$ cat src/rtl/synth_pkg.sv
// synth_pkg
//   Definitions shared by the score sequencer, score images and the tops that
//   instantiate tone channels:
//     - default widths of a score entry (divisor, duration, address)
//     - bit layout of one score entry: {end, gate, div[DIV_W], dur[DUR_W]}
//     - sequencer state encoding
//     - tone divisor constants for divider_variable (A2..A6 plus C4)
//     - make_entry(): packs one score entry from its fields
package synth_pkg;

    localparam int SCORE_DIV_W   = 11;
    localparam int SCORE_DUR_W   = 8;
    localparam int SCORE_ADDR_W  = 9;
    localparam int SCORE_ENTRY_W = 2 + SCORE_DIV_W + SCORE_DUR_W;

    // Score entry layout, LSB first: duration, divisor, gate, end marker.
    localparam int DUR_LSB  = 0;
    localparam int DIV_LSB  = DUR_LSB + SCORE_DUR_W;
    localparam int GATE_BIT = DIV_LSB + SCORE_DIV_W;
    localparam int END_BIT  = GATE_BIT + 1;

    typedef enum logic [1:0] {
        ST_IDLE  = 2'd0,
        ST_FETCH = 2'd1,
        ST_LOAD  = 2'd2,
        ST_PLAY  = 2'd3
    } seq_state_t;

    // Tone divisors for divider_variable; C4 is the post-reset divisor.
    localparam logic [SCORE_DIV_W-1:0] TONE_A2 = 11'd564;
    localparam logic [SCORE_DIV_W-1:0] TONE_A3 = 11'd282;
    localparam logic [SCORE_DIV_W-1:0] TONE_C4 = 11'd238;
    localparam logic [SCORE_DIV_W-1:0] TONE_A4 = 11'd141;
    localparam logic [SCORE_DIV_W-1:0] TONE_A5 = 11'd70;
    localparam logic [SCORE_DIV_W-1:0] TONE_A6 = 11'd35;

    function automatic logic [SCORE_ENTRY_W-1:0] make_entry(
        input logic                   is_end,
        input logic                   gate,
        input logic [SCORE_DIV_W-1:0] div,
        input logic [SCORE_DUR_W-1:0] dur
    );
        logic [SCORE_ENTRY_W-1:0] entry;
        entry                          = '0;
        entry[END_BIT]                 = is_end;
        entry[GATE_BIT]                = gate;
        entry[DIV_LSB +: SCORE_DIV_W]  = div;
        entry[DUR_LSB +: SCORE_DUR_W]  = dur;
        return entry;
    endfunction

endpackage

$ cat src/rtl/score_sequencer.sv
// score_sequencer
//   Steps through a note score held in an external synchronous-read memory and
//   drives one tone channel (oe gate + divisor for divider_variable). Note
//   lengths are counted in external tempo ticks.
//
// Ports
//   clk          system clock, all logic on posedge
//   nRST         synchronous active-low reset
//   tick_en      tempo step pulse, 1 clk wide
//   start        begin playback at address 0 (restarts when already busy)
//   stop         abort playback; wins over start
//   loop_en      replay from address 0 when the end marker is reached
//   score_addr   score memory read address
//   score_rd     score memory read strobe (data valid the following cycle)
//   score_data   score entry {end, gate, div, dur}
//   oe           tone channel output enable
//   div_num      tone divisor
//   busy         high whenever the sequencer is not idle
//   note_strobe  one clk pulse per loaded note
module score_sequencer
    import synth_pkg::*;
#(
    parameter int               DIV_W    = SCORE_DIV_W,
    parameter int               DUR_W    = SCORE_DUR_W,
    parameter int               ADDR_W   = SCORE_ADDR_W,
    parameter logic [DIV_W-1:0] REST_DIV = TONE_C4
) (
    input  logic                     clk,
    input  logic                     nRST,
    input  logic                     tick_en,
    input  logic                     start,
    input  logic                     stop,
    input  logic                     loop_en,
    output logic [ADDR_W-1:0]        score_addr,
    output logic                     score_rd,
    input  logic [2+DIV_W+DUR_W-1:0] score_data,
    output logic                     oe,
    output logic [DIV_W-1:0]         div_num,
    output logic                     busy,
    output logic                     note_strobe
);

    // Field positions follow the same layout as the package, but are derived
    // from this instance's widths.
    localparam int F_DUR_LSB  = 0;
    localparam int F_DIV_LSB  = DUR_W;
    localparam int F_GATE_BIT = DUR_W + DIV_W;
    localparam int F_END_BIT  = DUR_W + DIV_W + 1;

    localparam logic [DUR_W-1:0]  DUR_ONE  = 1;
    localparam logic [ADDR_W-1:0] ADDR_ONE = 1;

    seq_state_t         state_reg, state_next;
    logic [ADDR_W-1:0]  addr_reg, addr_next;
    logic               oe_reg, oe_next;
    logic [DIV_W-1:0]   div_reg, div_next;
    logic [DUR_W-1:0]   remaining_reg, remaining_next;
    logic               strobe_reg, strobe_next;

    logic               entry_end;
    logic               entry_gate;
    logic [DIV_W-1:0]   entry_div;
    logic [DUR_W-1:0]   entry_dur;

    assign entry_end  = score_data[F_END_BIT];
    assign entry_gate = score_data[F_GATE_BIT];
    assign entry_div  = score_data[F_DIV_LSB +: DIV_W];
    assign entry_dur  = score_data[F_DUR_LSB +: DUR_W];

    always_ff @(posedge clk) begin
        if (!nRST) begin
            state_reg     <= ST_IDLE;
            addr_reg      <= '0;
            oe_reg        <= 1'b0;
            div_reg       <= REST_DIV;
            remaining_reg <= '0;
            strobe_reg    <= 1'b0;
        end else begin
            state_reg     <= state_next;
            addr_reg      <= addr_next;
            oe_reg        <= oe_next;
            div_reg       <= div_next;
            remaining_reg <= remaining_next;
            strobe_reg    <= strobe_next;
        end
    end

    always_comb begin
        state_next     = state_reg;
        addr_next      = addr_reg;
        oe_next        = oe_reg;
        div_next       = div_reg;
        remaining_next = remaining_reg;
        strobe_next    = 1'b0;

        case (state_reg)
            ST_IDLE: begin
                oe_next = 1'b0;
            end
            ST_FETCH: begin
                state_next = ST_LOAD;
            end
            ST_LOAD: begin
                if (entry_end) begin
                    // An end marker at address 0 must not loop, otherwise an
                    // empty score would spin forever.
                    if (loop_en && (addr_reg != '0)) begin
                        addr_next  = '0;
                        state_next = ST_FETCH;
                    end else begin
                        oe_next    = 1'b0;
                        state_next = ST_IDLE;
                    end
                end else if (entry_dur == '0) begin
                    addr_next  = addr_reg + ADDR_ONE;
                    state_next = ST_FETCH;
                end else begin
                    // Divisor is taken even for a gated-off note so the
                    // divider is already settled when the next gate opens.
                    oe_next        = entry_gate;
                    div_next       = entry_div;
                    remaining_next = entry_dur;
                    strobe_next    = 1'b1;
                    state_next     = ST_PLAY;
                end
            end
            ST_PLAY: begin
                if (tick_en) begin
                    remaining_next = remaining_reg - DUR_ONE;
                    if (remaining_reg == DUR_ONE) begin
                        addr_next  = addr_reg + ADDR_ONE;
                        state_next = ST_FETCH;
                    end
                end
            end
            default: begin
                state_next = ST_IDLE;
            end
        endcase

        // Restart: the current entry (if any is being loaded) is discarded and
        // the outputs keep their values until address 0 has been loaded.
        if (start) begin
            addr_next      = '0;
            state_next     = ST_FETCH;
            oe_next        = oe_reg;
            div_next       = div_reg;
            remaining_next = remaining_reg;
            strobe_next    = 1'b0;
        end

        if (stop) begin
            addr_next      = addr_reg;
            state_next     = ST_IDLE;
            oe_next        = 1'b0;
            div_next       = div_reg;
            remaining_next = '0;
            strobe_next    = 1'b0;
        end
    end

    assign score_addr  = addr_reg;
    assign score_rd    = (state_reg == ST_FETCH);
    assign oe          = oe_reg;
    assign div_num     = div_reg;
    assign busy        = (state_reg != ST_IDLE);
    assign note_strobe = strobe_reg;

endmodule
$ cat config.mk
export PLATFORM = ihp-sg13g2
export DESIGN_NAME = score_sequencer
export DESIGN_NICKNAME = d
export VERILOG_FILES = /design/src/rtl/synth_pkg.sv /design/src/rtl/score_sequencer.sv
export SDC_FILE = /design/constraint.sdc
export NUM_CORES = 1
export LEC_CHECK = 0
export BUFFER_PORTS_ARGS = -buffer_cell sg13g2_buf_1
export CAP_MARGIN = 10
export CORE_MARGIN = 20
export CORE_UTILIZATION = 26
export CTS_CLUSTER_DIAMETER = 40
export DETAILED_ROUTE_END_ITERATION = 16
export PLACE_DENSITY = 0.45
export SLEW_MARGIN = 20
export SYNTH_ARGS = -nofsm -noshare
export SYNTH_HDL_FRONTEND = slang
export SYNTH_SLANG_ARGS = --single-unit
$ cat constraint.sdc
create_clock -name clk -period 1.5 [get_ports clk]
set_input_delay 0.225 -clock clk [delete_from_list [all_inputs] [get_ports clk]]
set_output_delay 0.225 -clock clk [all_outputs]
set_load 0.02 [all_outputs]
==> reports/qor.txt, run 1 <==
Slew Viols, Final: 0
cells after synthesis: 242
largest area contributor in the netlist: dfrbpq_1
setup TNS: 0 ps
Initial DRC Count: 71
RD Place Congestion: 0.527
ranking of synthesized cells by area: dfrbpq_1 45%, nand2_1 8.5%, o21ai_1 6.2%, a21oi_1 5.2%, mux2_1 3.6%
Root Buffer: buf_4
Unique masters post-synth: 27
count of non-filler cells in the finished layout: 346
Metal3 usage: 8.10%
cell family contributing the most delay on the critical path: simple AND/OR/NAND/NOR gates
Ys Warns: 1
max-fanout violation count: 0
Placed Instance Area: 4200 um2
Post-Syn Area per Cell: 14.5 um2
maximum root-to-sink buffer count: 2
Die Span X: 156 um
worst endpoint required time: 1610 ps
H-tree levels: 3
Crit Path Max Fanout: 5
Startpoint Class: flip-flop
latest clock arrival within the worst-skew pair: 220 ps
CP max stage cell: a221oi_1
Pwr per Cell Area: 380 nW/um2
slew margin rel.: 86.2%
Mapped Area: 3510 um2
Layout area overhead: 23.7%
busiest grt layer: Metal2
Seq/Total Area, Yosys: 44.7%
Fin Clk Skew: 5.96 ps
Remaining DRCs: 0
core box area: 13,100 um2
GRT Total Usage: 4.74%
Top-Level Pins: 51
Critical Path AT: 1510 ps
Vias/cell: 5.71
Inst Count DP: 336
tap cells: 0
most common flop cell mapped by yosys: dfrbpq_1
DRT antenna net count: 0
Die Ht: 156 um
Finish-stage setup viols: 0
antenna cells: 0
GR Layer Usage Metal4: 0%
Final period util: 93.3%
Fmax: 0.714 GHz
most frequent cells after synthesis: 41 x nand2_1, 32 x dfrbpq_1, 24 x o21ai_1
Initial Util: 26.7%
setup ws final: 99.8 ps
HP Class: primary input to flip-flop
WP buf/inv: 1
post-synth top area share: 44.7%
number of buffers created by CTS: 9
Detailed Place HPWL: 6480 um
Die Area: 24,400 um2
status: complete, no violations
largest stage delay on the critical path: 310 ps
# port buffers: 50
layout cell share with drive strength beyond 1: 4.91%
Clock transition at path regs: 40 ps
Final Hold Viols: 0
Leak: 553 nW
first-pass GRT wire length: 12,600 um
mean routed wirelength per cell: 23.4 um
most frequent cell after synthesis: nand2_1
max reg flops: 11
fin util: 33.1%
vias in the first global route: 2,023
Worst VDD drop: 4.86 mV
FF+latch count, synth: 32
antenna violations before repair: 0
largest net degree at the start of global routing: 9
Nets: 375
# rows: 30
CP Capture Type: flip-flop
kind of critical path: flip-flop to flip-flop
router iterations before antenna repair: 4
RSZ-0062 raised after global routing: no
final instance area: 4340 um2
Detailed Route WL: 8080 um
MaxCap Viol Count: 0
clk sink count: 32
crit path time final: 1400 ps
CTS tree: built
worst slew pin tran: 347 ps
GR Util Metal2: 11.2%
via count: 1,975
critical-path cell list: nor4_2, nand4_1, buf_1, a221oi_1, and3_1, o21ai_1
Overflow after GRT: 0
Setup WS pre-CTS: 84.9 ps
final timing paths:
check / cells past startpoint / slack, ps / from / endpoint
min: 3 / 180 / score_data[13] / div_num[5]
max reg2reg: 6 / 100 / remaining_reg[4] / score_addr[8]
max: 6 / 100 / remaining_reg[4] / score_addr[8]
min reg2reg: 2 / 310 / score_addr[7] / score_addr[7]
final cells by class:
type                       count  area [um2]
fill                         920        8780
multi-input combinational    188        1800
sequential                    32        1570
timing repair buffer          73         543
tie                           32         232
clock buffer                   9         131
inverter                      12        65.3
cells by family (layout without fill, tap and decap cells):
logic type	Yosys count	count (layout)	synth area share (%)
buf+inv	21	94	3.77
simple gates	128	128	33.2
compound gates	53	53	14.5
other cells	1	32	0.207
mux	7	7	3.62
flops	32	32	44.7
report_power, final:
part	switching, W	internal, W
registers	0.000000996	0.00113
clock network	0.000207	0.000219
logic	0.0000593	0.0000300
through the flow:
stage / hold slack (ps) / total power, W
global route: 160 / 0.00172
finish: 185 / 0.00165
CTS: 173 / 0.00167
global placement: 297 / 0.00124
detailed placement: 304 / 0.00123
floorplan: 284 / 0.00119
placed cells by master, fill, tap and decap left out:
master | synthesis | final
buf_1 | 8 | 69
or2_1 | 4 | 4
dfrbpq_1 | 32 | 32
a22oi_1 | 4 | 4
buf_2 | 1 | 3
a21o_1 | 3 | 3
and4_1 | 2 | 2
nand2_1 | 41 | 41
nor4_1 | 4 | 4
inv_1 | 12 | 12
or2_2 | 1 | 1
nand2b_1 | 7 | 7
tiehi | 1 | 32
and3_1 | 9 | 9
nor3_2 | 1 | 1
nor4_2 | 2 | 2
nor3_1 | 7 | 7
a221oi_1 | 2 | 2
nand4_1 | 9 | 9
buf_4 | 0 | 10
and2_1 | 12 | 12
nand3b_1 | 1 | 1
nor2_1 | 15 | 15
nor2b_1 | 3 | 3
o21ai_1 | 24 | 24
nand3_1 | 10 | 10
a21oi_1 | 20 | 20
mux2_1 | 7 | 7
layer usage:
layer   vias to the layer above  wire [um]
Metal1                     1047          -
Metal2                      883       3860
Metal3                       45       3940
Metal4                        0        276
Metal5                        -          0
tightest hold or removal path: cells and delay by family:
family | cells | cell delay [ps]
and+or+nand+nor | 2 | 90
buffers and inverters | 1 | 50
timing repair:
item	4_1_cts	5_1_grt
resized for setup	0	2
setup buffers	0	1
hold buffers	0	0
endpoints found under the setup margin	0	9
hold endpoints to repair	0	0
Note: power is estimated with default switching activity, not from simulation.
==> run 2: changes to the inputs <==
REMOVE_ABC_BUFFERS = 1   (was default)
==> run 2 against run 1 <==
Power up 0.49%. Clock skew down 1.1 ps. Critical path depth down 1. Largest power group unchanged. Combinational power up 8.0%. Non-clock buffer count up 16. Final area up 3.0%. Clock power about the same. Register-to-register slack better by 80 ps. Clock-buffer cell count unchanged. Maximum frequency up 3.1%.
==> reports/qor.txt, run 2 (synthesis results as in run 1) <==
antenna cells: 0
router iterations before antenna repair: 5
Placed Instance Area: 4330 um2
Nets: 391
MaxCap Viol Count: 0
Critical Path AT: 1130 ps
R2R Path End: remaining_reg[4]
RSZ-0062 raised after global routing: no
status: complete, no violations
Metal2 Wirelength: 4260 um
Vias/cell: 5.45
Final period util: 90.6%
GRT Total Usage: 4.92%
HP Class: primary input to flip-flop
Root Buffer: buf_4
hold path startpoint: score_data[13]
Detailed Place HPWL: 6470 um
core box area: 13,100 um2
fin util: 34.1%
Finish-stage setup viols: 0
vias in the first global route: 2,147
hold endpoint: div_num[5]
Fillers: 919
DRT antenna net count: 0
max reg flops: 11
max-fanout violation count: 0
Pwr per Cell Area: 371 nW/um2
worst slew pin tran: 372 ps
Final Hold Viols: 0
Overflow after GRT: 0
number of buffers created by CTS: 9
Fmax: 0.736 GHz
Resize count post-CTS: 1
Layout area overhead: 27.4%
total power: 0.00166 W
number of setup buffers added after CTS: 0
setup slack, reg-to-reg: 180 ps
CP Capture Type: output port
commonest non-fill, non-tap cells in the layout: 88 x buf_1, 41 x nand2_1, 32 x dfrbpq_1, 32 x tiehi, 24 x o21ai_1
Detailed Route WL: 8180 um
WHS Path Cells: 3
largest net degree at the start of global routing: 9
setup TNS: 0 ps
tap cells: 0
latest clock arrival within the worst-skew pair: 230 ps
Slew Viols, Final: 0
Leak: 545 nW
Remaining DRCs: 0
worst r2r path cells: 7
slew margin rel.: 85.2%
Crit Path Max Fanout: 8
via count: 1,973
# rows: 30
wire length on Metal4: 140 um
most common cell after layout, fill and taps aside: buf_1
Die Area: 24,400 um2
Top-Level Pins: 51
reg2reg start: state_reg[0]
# port buffers: 50
Worst VDD drop: 4.53 mV
crit path launch: state_reg[0]
Startpoint Class: flip-flop
antenna violations before repair: 0
first-pass GRT wire length: 13,100 um
kind of critical path: flip-flop to output port
hold_buf cts: 0
Clock transition at path regs: 40 ps
H-tree levels: 3
RD Place Congestion: 0.509
worst endpoint required time: 1270 ps
mean routed wirelength per cell: 22.6 um
crit path time final: 1360 ps
Fin Clk Skew: 4.90 ps
clk sink count: 32
layout cell share with drive strength beyond 1: 4.42%
Die Span X: 156 um
Initial DRC Count: 89
Metal3 routed WL: 3780 um
Initial Util: 26.7%
maximum root-to-sink buffer count: 2
final instance area: 4470 um2
CTS tree: built
Die Ht: 156 um
run 2: cell count changes in the layout (fill, tap and decap cells not counted):
cell | previous run | this run
buf_8 | 0 | 1
buf_2 | 3 | 0
nor3_1 | 7 | 6
nor3_2 | 1 | 2
inv_2 | 0 | 1
inv_1 | 12 | 11
buf_4 | 10 | 9
buf_1 | 69 | 88
run 2: critical path, stage by stage, from the launching register on:
cell and delay (ps):
dfrbpq_1 200, buf_1 130, buf_1 200, inv_2 140
nor2_1 90, buf_1 140
run 2: layout make-up:
type                    count  area [um2]  area share, %
repair buffers             89         662           14.8
clock buffers               9         131           2.92
tie cells                  32         232           5.20
inverters                  12        67.1           1.50
flip-flops and latches     32        1570           35.1
multi-input cells         188        1810           40.5
run 2: worst max path at each step:
stage / to / depth (start not counted)
3_3_place_gp: div_num[10] / 6
4_1_cts: score_rd / 5
2_1_floorplan: div_num[0] / 5
5_1_grt: score_addr[2] / 7
6_report: score_rd / 5
3_5_place_dp: div_num[0] / 6
run 2: per-stage QoR:
stage                     hold slack [ps]  cells  worst slack [ps]
after detailed placement              303    353              -121
final                                 183    362               141
after global placement                297    353             -66.5
after CTS                             169    362              59.6
after global routing                  165    362              12.3
after floorplan                       284    264              61.9
run 2: power by group:
group	switching [W]	internal, W
Combinational	0.0000619	0.0000345
Clock	0.000208	0.000219
Sequential	0.000000809	0.00113
run 2: routing by layer:
| metal | vias up | global-route usage [%] | share of wire, % |
|---|---|---|---|
| Metal4 | 0 | 0 | 1.7 |
| Metal5 | - | 0 | 0 |
| Metal2 | 860 | 11.7 | 52 |
| Metal3 | 33 | 8.35 | 46 |
| Metal1 | 1080 | - | - |
==> run 3: changes to the inputs <==
ABC_AREA = 1   (was default)
==> run 3 against run 2 <==
Routed wire length down 8.3%. First-iteration DRC count down 19%. Clock-buffer cell count unchanged. Critical endpoint is now div_num[2]. Highest routed layer unchanged.
==> reports/qor.txt, run 3 <==
RD Place Congestion: 0.520
core box area: 13,300 um2
Sequential Power Share: 68.1%
hold_buf cts: 0
Detailed Route WL: 7500 um
status: complete, no violations
Leak: 558 nW
worst slew pin tran: 235 ps
Die Area: 24,800 um2
Resize count post-CTS: 0
# port buffers: 50
most common flop cell mapped by yosys: dfrbpq_1
largest stage delay on the critical path: 270 ps
first-pass GRT wire length: 12,000 um
post-synth top area share: 43.6%
Initial DRC Count: 72
Startpoint Class: flip-flop
via count: 1,815
tap cells: 0
Nets: 391
Crit path top cell by count: buf_1
Clk pwr share: 26.0%
FF+latch count, synth: 32
mean routed wirelength per cell: 20.7 um
WHS: 161 ps
GRT Total Usage: 4.43%
Metal3 usage: 7.92%
Die Ht: 158 um
Layout area overhead: 20.5%
CTS tree: built
setup TNS: 0 ps
commonest non-fill, non-tap cells in the layout: 62 x buf_1, 38 x inv_1, 34 x nand2_1
CP max stage cell: dfrbpq_1
HP Class: primary input to flip-flop
Remaining DRCs: 0
vias in the first global route: 1,968
CP Capture Type: flip-flop
Post-Syn Area per Cell: 13.6 um2
Vias/cell: 5.01
Worst VDD drop: 3.68 mV
Final Hold Viols: 0
max-fanout violation count: 0
Finish-stage setup viols: 0
Fin Clk Skew: 4.95 ps
Overflow after GRT: 0
H-tree levels: 3
most frequent cells after synthesis: 38 x inv_1, 34 x nand2_1, 32 x a21oi_1, 32 x dfrbpq_1, 31 x nor2_1
GR Layer Usage Metal4: 0%
Gate power share: 5.9%
Fmax: 0.761 GHz
Detailed Place HPWL: 6110 um
Pwr per Cell Area: 386 nW/um2
Final period util: 87.6%
cells after synthesis: 265
Clock transition at path regs: 40 ps
MaxCap Viol Count: 0
latest clock arrival within the worst-skew pair: 220 ps
Die Span X: 158 um
Unique masters post-synth: 27
Mapped Area: 3590 um2
critical-path cell list: inv_4, nor3_2, nor2b_2, nand2_2, nor2_2, buf_1, buf_1, o21ai_1
Crit Path Max Fanout: 8
clk sink count: 32
Initial Util: 27.0%
sw power: 0.000282 W
ranking of synthesized cells by area: dfrbpq_1 44%, a21oi_1 8.1%, nand2_1 6.9%, o21ai_1 6.3%, nor2_1 6.3%
max reg flops: 11
antenna cells: 0
maximum root-to-sink buffer count: 2
RSZ-0062 raised after global routing: no
Slew Viols, Final: 0
layout cell share with drive strength beyond 1: 14.9%
most frequent cell after synthesis: inv_1
busiest grt layer: Metal2
crit path time final: 1310 ps
kind of critical path: flip-flop to flip-flop
worst endpoint required time: 1600 ps
Root Buffer: buf_4
largest area contributor in the netlist: dfrbpq_1
GR Util Metal2: 9.99%
DRT antenna net count: 0
Ys Warns: 1
number of setup buffers added after CTS: 0
Critical Path AT: 1420 ps
Seq/Total Area, Yosys: 43.6%
# rows: 30
number of buffers created by CTS: 9
Pint: 0.00139 W
Top-Level Pins: 51
largest net degree at the start of global routing: 9
switching fraction of total power: 16.9%
slew margin rel.: 90.6%
router iterations before antenna repair: 4
most common cell after layout, fill and taps aside: buf_1
antenna violations before repair: 0
-- run 3: changes by cell type after synthesis, sizes merged, moves of 5 or more --
cell	previous run	this run
a21oi	20	38
mux2	7	0
nor4	6	1
nand2	41	52
inv	12	41
or2	5	0
nand3	10	5
nand4	9	0
and2	12	0
nor2	15	42
and3	9	0
-- run 3: routing by layer --
layer,wire (um),vias up
Metal5,0,-
Metal4,157,0
Metal3,3540,19
Metal2,3810,768
Metal1,-,1028
-- run 3: worst max-delay path: cells and delay by family (launching register included) --
kind / cells / cell delay (ps)
AO/OA/AOI/OAI: 1 / 50
buffers and inverters: 3 / 370
flip-flops: 1 / 270
AND/OR/NAND/NOR: 4 / 500
-- run 3: cell families (layout without fill, tap and decap cells) --
kind of cell | count (synthesis) | after routing | share of synthesized area [%]
compound gates | 65 | 65 | 17.5
buf+inv | 47 | 113 | 8.69
flops | 32 | 32 | 43.6
simple gates | 119 | 119 | 29.5
other cells | 1 | 32 | 0.202
xor+xnor | 1 | 1 | 0.404
-- run 3: per-stage QoR --
stage	std cells	instance area, um2	setup WS (ps)	power, W	util (%)
final	362	4330	185	0.00167	32.6
after floorplan	290	3740	326	0.00121	-
after global routing	362	4330	24.4	0.00174	32.6
after detailed placement	353	4200	123	0.00125	31.6
after CTS	362	4330	163	0.00169	32.6
after global placement	353	4200	131	0.00125	31.6
-- run 3: power by group through the flow --
| stage | Combinational, W | Clock [W] | Sequential, W |
|---|---|---|---|
| floorplan | 0.0000557 | 0 | 0.00115 |
| global placement | 0.0000992 | 0 | 0.00115 |
| detailed placement | 0.0000991 | 0 | 0.00115 |
| CTS | 0.0000996 | 0.000457 | 0.00114 |
| global route | 0.000114 | 0.000492 | 0.00114 |
| finish | 0.0000983 | 0.000434 | 0.00114 |
-- run 3: layout make-up --
cell class | count | area [um2]
inverters | 41 | 232
fillers | 953 | 8950
multi-input cells | 185 | 1710
flip-flops and latches | 32 | 1570
repair buffers | 63 | 459
tie cells | 32 | 232
clock buffers | 9 | 131
-- run 3: path summary, 6_finish.rpt --
kind	start	end	slack [ps]	depth (start not counted)
max	state_reg[1]	div_num[2]	190	8
min	score_data[17]	div_num[9]	160	3
max reg2reg	state_reg[1]	div_num[2]	190	8
min reg2reg	div_num[6]	div_num[6]	300	2
